### src/rtl/hazard_unit.sv
// Pipeline hazard control: load-use stall, MEM-resolved branch flush and
// multi-cycle memory freeze, plus saturating stall/flush event counters.
module hazard_unit #(
    parameter int MEM_LATENCY = 1,
    parameter int CNT_W       = 32
) (
    input  logic             clk,
    input  logic             reset,
    input  logic [6:0]       ifid_opcode,
    input  logic [4:0]       ifid_rs1,
    input  logic [4:0]       ifid_rs2,
    input  logic [4:0]       idex_rd,
    input  logic             idex_memread,
    input  logic             mem_branch_taken,
    input  logic             mem_access,
    output logic             stall,
    output logic             pc_write,
    output logic             ifid_write,
    output logic             flush_ifid,
    output logic             flush_idex,
    output logic             flush_exmem,
    output logic             freeze,
    output logic [CNT_W-1:0] stall_cycles,
    output logic [CNT_W-1:0] flush_events
);

    typedef enum logic {
        S_RUN,
        S_WAIT
    } state_t;

    // Freeze cycles after the first one, minus the release cycle.
    localparam logic [3:0] WAIT_INIT = (MEM_LATENCY > 1) ? 4'(MEM_LATENCY - 2) : 4'd0;
    localparam logic       MULTI_CYCLE = (MEM_LATENCY > 1);

    state_t           state_q, state_d;
    logic [3:0]       wcnt_q, wcnt_d;
    logic [CNT_W-1:0] stall_cycles_q, stall_cycles_d;
    logic [CNT_W-1:0] flush_events_q, flush_events_d;

    logic uses_rs1, uses_rs2, load_use, freeze_fsm;

    always_comb begin
        uses_rs1 = 1'b0;
        uses_rs2 = 1'b0;
        case (ifid_opcode)
            7'b0110011, 7'b0100011, 7'b1100011: begin
                uses_rs1 = 1'b1;
                uses_rs2 = 1'b1;
            end
            7'b0000011, 7'b0010011: uses_rs1 = 1'b1;
            default: ;
        endcase
    end

    assign load_use = idex_memread && (idex_rd != 5'd0) &&
                      ((uses_rs1 && (ifid_rs1 == idex_rd)) ||
                       (uses_rs2 && (ifid_rs2 == idex_rd)));

    always_comb begin
        state_d    = state_q;
        wcnt_d     = wcnt_q;
        freeze_fsm = 1'b0;
        case (state_q)
            S_RUN: begin
                if (mem_access && MULTI_CYCLE) begin
                    freeze_fsm = 1'b1;
                    wcnt_d     = WAIT_INIT;
                    state_d    = S_WAIT;
                end
            end
            S_WAIT: begin
                // wcnt==0 is the release cycle; mem_access is ignored here.
                if (wcnt_q != 4'd0) begin
                    freeze_fsm = 1'b1;
                    wcnt_d     = wcnt_q - 4'd1;
                end else begin
                    state_d = S_RUN;
                end
            end
            default: state_d = S_RUN;
        endcase
    end

    always_comb begin
        stall       = 1'b0;
        pc_write    = 1'b1;
        ifid_write  = 1'b1;
        flush_ifid  = 1'b0;
        flush_idex  = 1'b0;
        flush_exmem = 1'b0;
        freeze      = 1'b0;
        if (!reset) begin
            if (freeze_fsm) begin
                freeze     = 1'b1;
                pc_write   = 1'b0;
                ifid_write = 1'b0;
            end else if (mem_branch_taken) begin
                flush_ifid  = 1'b1;
                flush_idex  = 1'b1;
                flush_exmem = 1'b1;
            end else if (load_use) begin
                stall      = 1'b1;
                pc_write   = 1'b0;
                ifid_write = 1'b0;
            end
        end
    end

    always_comb begin
        stall_cycles_d = stall_cycles_q;
        flush_events_d = flush_events_q;
        if ((stall || freeze) && (stall_cycles_q != {CNT_W{1'b1}}))
            stall_cycles_d = stall_cycles_q + CNT_W'(1);
        if (flush_ifid && (flush_events_q != {CNT_W{1'b1}}))
            flush_events_d = flush_events_q + CNT_W'(1);
    end

    always_ff @(posedge clk or posedge reset) begin
        if (reset) begin
            state_q        <= S_RUN;
            wcnt_q         <= 4'd0;
            stall_cycles_q <= '0;
            flush_events_q <= '0;
        end else begin
            state_q        <= state_d;
            wcnt_q         <= wcnt_d;
            stall_cycles_q <= stall_cycles_d;
            flush_events_q <= flush_events_d;
        end
    end

    assign stall_cycles = stall_cycles_q;
    assign flush_events = flush_events_q;

endmodule
### config.mk
export PLATFORM = asap7
export DESIGN_NAME = hazard_unit
export DESIGN_NICKNAME = d
export VERILOG_FILES = /design/src/rtl/hazard_unit.sv
export SDC_FILE = /design/constraint.sdc
export NUM_CORES = 1
export LEC_CHECK = 0
export ABC_AREA = 1
export BUFFER_PORTS_ARGS = -buffer_cell BUFx2_ASAP7_75t_R
export CORE_AREA = 1.5 1.5 13.5 13.7
export CORNER = BC
export CTS_BUF_LIST = BUFx4_ASAP7_75t_R BUFx8_ASAP7_75t_R
export CTS_CLUSTER_SIZE = 40
export DETAILED_ROUTE_END_ITERATION = 8
export DIE_AREA = 0 0 15 15.2
export PLACE_DENSITY = 0.8
export SETUP_SLACK_MARGIN = 30.0
export SKIP_CTS_REPAIR_TIMING = 1
export SLEW_MARGIN = 20
export SYNTH_ARGS = -nofsm -noshare
export SYNTH_HDL_FRONTEND = slang
export SYNTH_SLANG_ARGS = --single-unit
### constraint.sdc
# times in ps, capacitances in fF
create_clock -name clk -period 360 [get_ports clk]
set_input_delay 18 -clock clk [delete_from_list [all_inputs] [get_ports clk]]
set_output_delay 18 -clock clk [all_outputs]
set_load 1 [all_outputs]
==> metrics.md, run 1 <==
| Metric | Value |
|---|---|
| Status | `finished, final reports clean` |
| Vias/cell | `6.33` |
| Die width | `15 um` |
| Crit path required time | `401 ps` |
| CP Launch Type | `flop` |
| Post-synthesis cell area | `77.4 um^2` |
| Yosys cell types | `30` |
| RSZ-0062 raised after global routing | `no` |
| Final WL | `1500 um` |
| Die area | `228 um^2` |
| Switch Pwr | `316 uW` |
| Worst setup EP type | `flop` |
| Slew @ Worst Pin | `165 ps` |
| Sw Ratio | `0.408` |
| Placed inst area | `88.5 um^2` |
| Largest net degree at the start of global routing | `70` |
| Tot Pwr | `775 uW` |
| Post-Route Setup TNS | `0 ps` |
| Diode count | `0` |
| Cell internal pwr | `459 uW` |
| Pre-CTS WS | `87.0 ps` |
| Pleak | `0.0501 uW` |
| Vias in the first global route | `5143` |
| Root buffer cell | `BUFx4` |
| Top-count cell post-synth | `INVx1` |
| Hold Path Class | `input pin to asynchronous set/reset pin` |
| Die Ht | `15.2 um` |
| Fin. max-slew vios | `0` |
| IO buf count | `96` |
| Initial Util | `0.544` |
| TritonCTS clock tree | `built` |
| First-pass DRT Iterations | `3` |
| Clock Sinks | `69` |
| I/O pins | `98` |
| Avg Inst Size Synth | `0.135 um^2` |
| Fmax | `3590 MHz` |
| Worst clock skew | `3.45 ps` |
| Remaining DRCs | `0` |
| M4 WL | `110 um` |
| Clock Path Buffers | `2` |
| Final net count | `764` |
| H-tree levels | `3` |
| Synth area leaders | `DFFASRHQNx1 34%, XOR2x2 11%, OAI21x1 11%, NOR2x1 8.2%, NAND2x1 7.5%` |
| Initial DRC count | `145` |
| Critical Path Fanout Max | `15` |
| First-pass GRT wire length | `2440 um` |
| WL/cell | `1.80 um` |
| Cell area after layout | `90.0 um^2` |
| GRT Overall Usage | `0.0818` |
| Power density cells | `8600 nW/um^2` |
| Post-synth top area share | `0.338` |
| Final Util | `0.632` |
| Max-cap viol count | `0` |
| Vias | `5253` |
| Final min period | `279 ps` |
| Core ar. | `142 um^2` |
| Antenna-violating nets left | `0` |
| Congestion Overflow GR | `0` |
| Gp weighted congestion | `0.545` |
| Final hold violations | `0` |
| Top cells by count, synth | `89 x INVx1, 73 x NOR2x1, 72 x OAI21x1, 69 x DFFASRHQNx1, 66 x NAND2x1` |
| Synthesized instance count | `573` |
| Cts bufs inserted | `9` |
| Synthesis Warnings | `1` |
| Worst Setup Path Type | `flop to flop` |
| Final setup fails | `0` |
| Arr. time, crit path | `320 ps` |
| Asr flop ratio synth | `1.00` |
| Normalized max-slew margin | `0.483` |
| Yosys top cell by area | `DFFASRHQNx1` |
| Peak VDD IR | `0.00329 V` |
| HPWL after DPL | `1190 um` |
| Routed length on M3 | `791 um` |
| Clk pin slew, worst setup/hold paths | `18 ps` |
| #FFs+latches synth | `69` |
| Final period util | `0.774` |
| Worst-Skew Late Latency | `49 ps` |
| P&R area growth vs syn | `16.3%` |
| Share of layout cells above drive strength 1 | `0.309` |
| Rows | `44` |
| Reg power frac | `0.381` |
| Clk pwr share | `0.246` |
| Combinational power share | `0.373` |
| Sequential-to-total area share from yosys stat | `0.338` |
| Synth Flop Type | `DFFASRHQNx1` |
| Wl on M2 | `532 um` |
| Setup ws final | `81.2 ps` |
## critical path, cell delays in order, from the launching register on
cell	delay (ps)
DFFASRHQNx1	59
NOR2x2	24
NAND2x2	23
NOR3x2	20
NAND3x1	29
NOR3x1	43
BUFx3	40
OAI21x1	16
OAI21x1	10
## sequential cells by signal (all words and copies together) (netlist names)
name / flops
stall_cycles: 32
wcnt_q: 4
state_q: 1
flush_events: 32
## power groups by stage
stage / clock network, uW / logic, uW / registers (uW)
2_1_floorplan: 0 / 234 / 293
3_3_place_gp: 0 / 285 / 301
3_5_place_dp: 0 / 290 / 301
4_1_cts: 193 / 291 / 296
5_1_grt: 203 / 304 / 298
6_report: 191 / 289 / 295
## final timing paths
check	to	cells after the start	startpoint	slack (ps)
max	stall_cycles[7]	8	stall_cycles[0]	81
min	wcnt_q[3]	3	reset	16
max reg2reg	stall_cycles[7]	8	stall_cycles[0]	81
min reg2reg	wcnt_q[3]	1	wcnt_q[3]	39
max in group asynchronous	flush_events[30]	3	reset	303
min in group clk	stall_cycles[0]	7	reset	26
## cell type report
cell class,instances,area [um^2]
inverter,95,4.29
timing repair buffer,102,7.58
tie,69,3.02
tap,88,2.57
clock buffer,9,0.919
fill,760,52.4
multi-input combinational,391,44.9
clock inverter,7,0.598
sequential,69,26.2
## kinds of logic (layout without fill, tap and decap cells)
logic type                after synthesis  count (layout)  synth area share
and+or+nand+nor                       233             233             0.308
buffers and inverters                 112             213            0.0815
DFF                                    69              69             0.338
other                                   1              69          0.000565
AOI/OAI and AO/OA                      92              92             0.135
xor gates and xnor gates               66              66             0.137
## layer usage
| layer | GRT usage | part of all wire |
|---|---|---|
| M2 | 0.164 | 0.36 |
| M7 | 0 | 0 |
| M5 | 0.0224 | 0.041 |
| M6 | 0 | 0 |
| M4 | 0.0301 | 0.074 |
| M3 | 0.179 | 0.53 |
## placed cells by master, fill, tap and decap left out
| cell | count |
|---|---|
| OR4x1 | 5 |
| AOI21x1 | 7 |
| INVx1 | 88 |
| NAND2x2 | 5 |
| AND2x4 | 1 |
| OA21x2 | 8 |
| DFFASRHQNx1 | 69 |
| NOR3x2 | 1 |
| NOR3x1 | 12 |
| AND4x1 | 6 |
| INVx5 | 2 |
| AO21x1 | 5 |
| NAND3x1 | 20 |
| BUFx3 | 5 |
| AND3x1 | 21 |
| BUFx6f | 1 |
| NAND3x2 | 1 |
| NOR2x1 | 73 |
| OR2x2 | 1 |
| INVx4 | 3 |
| INVx3 | 3 |
| AND2x2 | 17 |
| XNOR2x2 | 11 |
| XOR2x2 | 55 |
| TIEHIx1 | 69 |
| OAI21x1 | 72 |
| INVx2 | 6 |
| NOR2x2 | 4 |
| BUFx4 | 9 |
| NAND2x1 | 66 |
| BUFx2 | 96 |
## metrics by stage
| step | cells | hold slack [ps] |
|---|---|---|
| CTS | 830 | 21.1 |
| global placement | 814 | 37.1 |
| finish | 830 | 16.0 |
| detailed placement | 814 | 39.0 |
| global route | 830 | 20.2 |
| floorplan | 641 | 35.6 |
Power figures use the tool's default switching activity.
==> run 2: changes to the inputs <==
--- a/config.mk
+++ b/config.mk
@@ -7,13 +7,13 @@
 export LEC_CHECK = 0
 export ABC_AREA = 1
 export BUFFER_PORTS_ARGS = -buffer_cell BUFx2_ASAP7_75t_R
-export CORE_AREA = 1.5 1.5 13.5 13.7
+export CORE_AREA = 1.5 1.5 13.7 13.9
 export CORNER = BC
 export CTS_BUF_LIST = BUFx4_ASAP7_75t_R BUFx8_ASAP7_75t_R
 export CTS_CLUSTER_SIZE = 40
 export DETAILED_ROUTE_END_ITERATION = 8
-export DIE_AREA = 0 0 15 15.2
-export PLACE_DENSITY = 0.8
+export DIE_AREA = 0 0 15.2 15.4
+export PLACE_DENSITY = 0.81
 export SETUP_SLACK_MARGIN = 30.0
 export SKIP_CTS_REPAIR_TIMING = 1
 export SLEW_MARGIN = 20
==> constraint.sdc (replaced) <==
# times in ps, capacitances in fF
create_clock -name clk -period 230 [get_ports clk]
set_input_delay 11.5 -clock clk [delete_from_list [all_inputs] [get_ports clk]]
set_output_delay 11.5 -clock clk [all_outputs]
set_load 1 [all_outputs]
==> metrics.md, run 2 (synthesized netlist as in run 1, its figures left out) <==
| Metric | Value |
|---|---|
| Status | `finished, final reports clean` |
| Die width | `15.2 um (+1.3%)` |
| First-pass DRT Iterations | `3 (unchanged)` |
| Critical Path Fanout Max | `8 (-7)` |
| P&R area growth vs syn | `34.9%` |
| Worst clock skew | `3.40 ps (-0.0452 ps)` |
| Final period util | `0.949 (+0.175)` |
| Arr. time, crit path | `260 ps (-60 ps)` |
| Placed insts | `846 (+3.9%)` |
| IO buf count | `96 (unchanged)` |
| TritonCTS clock tree | `built` |
| Rows | `45 (+2.3%)` |
| Worst Setup Path Type | `flop to flop` |
| Cells along the critical path | `NOR2x1 > NAND2x2 > NOR3x2 > BUFx6f > NAND3x2 > NOR3x2 > BUFx6f > OAI21x1 > OAI21x1` |
| Critical path's slowest cell | `DFFASRHQNx1` |
| Max-cap viol count | `0 (unchanged)` |
| Reg2reg setup slack | `12 ps (-69 ps)` |
| Gp weighted congestion | `0.566 (+3.9%)` |
| Pleak | `0.0698 uW (+39%)` |
| Die Ht | `15.4 um (+1.3%)` |
| Critical register-to-register path endpoint | `stall_cycles[6]` |
| Core ar. | `148 um^2 (+3.7%)` |
| Post-Route Setup TNS | `0 ps (unchanged)` |
| Fin. max-slew vios | `0 (unchanged)` |
| Die area | `234 um^2 (+2.7%)` |
| Clk pin slew, worst setup/hold paths | `16 ps (-2 ps)` |
| Normalized max-slew margin | `0.467 (-0.0162)` |
| H-tree levels | `3 (unchanged)` |
| Critical Path End | `stall_cycles[6]` |
| Antenna-violating nets left | `0 (unchanged)` |
| Initial Util | `0.525 (-0.0192)` |
| Worst path max stage delay | `50 ps (-10 ps)` |
| Root buffer cell | `BUFx4` |
| Post-Layout Cell Count | `946 (+14%)` |
| WL/cell | `1.89 um (+4.8%)` |
| Fmax | `4580 MHz (+28%)` |
| Slew @ Worst Pin | `171 ps (+5.18 ps)` |
| Worst setup EP type | `flop` |
| Largest net degree at the start of global routing | `70 (unchanged)` |
| FILL cells | `650 (-14%)` |
| Worst-Skew Late Latency | `48 ps (about the same)` |
| Diode count | `0 (unchanged)` |
| RSZ-0062 raised after global routing | `yes` |
| Hold_ws | `10.3 ps (-5.75 ps)` |
| Final net count | `878 (+15%)` |
| Final hold violations | `0 (unchanged)` |
| Clock Path Buffers | `2 (unchanged)` |
| Hold Path Class | `input pin to asynchronous set/reset pin` |
| First-pass GRT wire length | `2530 um (+3.9%)` |
| Clock Sinks | `69 (unchanged)` |
| Register area | `26.2 um^2 (unchanged)` |
| Vias/cell | `6.35 (+0.28%)` |
| Power density cells | `13900 nW/um^2 (+62%)` |
| Cts bufs inserted | `9 (unchanged)` |
| Remaining DRCs | `0 (unchanged)` |
| Most frequent cells in the layout | `97 x BUFx3, 94 x BUFx2, 85 x INVx1` |
| Final setup fails | `0 (unchanged)` |
| HPWL after DPL | `1220 um (+2.5%)` |
| Worst r2r src | `stall_cycles[3]` |
| Crit path required time | `272 ps (-129 ps)` |
| Vias | `6004 (+14%)` |
| Final min period | `218 ps (-60.5 ps)` |
| Share of layout cells above drive strength 1 | `0.444 (+0.135)` |
| Vias in the first global route | `5259 (+2.3%)` |
| Commonest non-fill, non-tap cell in the layout | `BUFx3` |
| Peak VDD IR | `0.00593 V (+80%)` |
| CP Launch Type | `flop` |
| R2R depth | `9 (+1)` |
| GRT Overall Usage | `0.0820 (+0.000198)` |
| I/O pins | `98 (unchanged)` |
| Congestion Overflow GR | `0 (unchanged)` |
| CP Launch Point | `stall_cycles[3]` |
| Area of the multi-input gates | `47.7 um^2 (+6.1%)` |
| Initial DRC count | `93 (-36%)` |
| Final WL | `1790 um (+19%)` |
run 2: changes by cell type in the layout (fill, tap and decap cells not counted), moves of 3 or more:
cell | before | now
BUFx3 | 5 | 97
BUFx6f | 1 | 21
INVx1 | 88 | 85
INVx2 | 6 | 9
NAND2x1 | 66 | 50
NAND2x2 | 5 | 22
NAND3x1 | 20 | 14
NAND3x2 | 1 | 7
NOR2x1 | 73 | 66
NOR2x2 | 4 | 11
run 2: worst max-delay path: cells and delay by family, from the launching register on:
family,cells,cell delay [ps]
simple gates,5,95
buf+inv,2,40
compound gates,2,22
flops,1,50
run 2: per-stage QoR:
step / setup WS (ps) / util / total power (uW) / area (um^2)
3_5_place_dp: 3.73 / 0.622 / 992 / 91.9
6_report: 11.7 / 0.707 / 1460 / 104
5_1_grt: 6.85 / 0.707 / 1500 / 104
2_1_floorplan: 6.38 / - / 829 / 81.1
4_1_cts: -18.5 / 0.633 / 1300 / 93.5
3_3_place_gp: 9.14 / 0.622 / 984 / 91.9
run 2: cell type report:
cell class,count,share of cell area
sequential,69,0.250
clock inverter,4,0.00251
tie,69,0.0289
multi-input combinational,392,0.456
tap,90,0.0251
clock buffer,12,0.0131
inverter,95,0.0419
timing repair buffer,215,0.182
run 2: worst min-delay path by stage:
| stage | startpoint | to | cells past startpoint |
|---|---|---|---|
| global route | reset | state_q | 3 |
| detailed placement | wcnt_q[3] | wcnt_q[3] | 1 |
| global placement | wcnt_q[3] | wcnt_q[3] | 1 |
| floorplan | reset | flush_events[0] | 1 |
| finish | reset | state_q | 3 |
| CTS | mem_branch_taken | flush_events[31] | 5 |
run 2: routing by layer:
| layer | up-vias | wire (um) | track usage |
|---|---|---|---|
| M1 | 2256 | - | - |
| M2 | 3305 | 575 | 0.171 |
| M3 | 365 | 980 | 0.175 |
| M4 | 74 | 162 | 0.0225 |
| M5 | 2 | 68 | 0.0284 |
| M6 | 2 | 0 | 0 |
| M7 | - | 0 | 0 |
run 2: power breakdown:
part | total [uW] | switching [uW] | internal, uW | leakage [uW]
clock network | 316 | 167 | 149 | 0.00123
logic | 703 | 349 | 354 | 0.0612
registers | 437 | 52.0 | 385 | 0.00740
total | 1460 | 568 | 887 | 0.0698
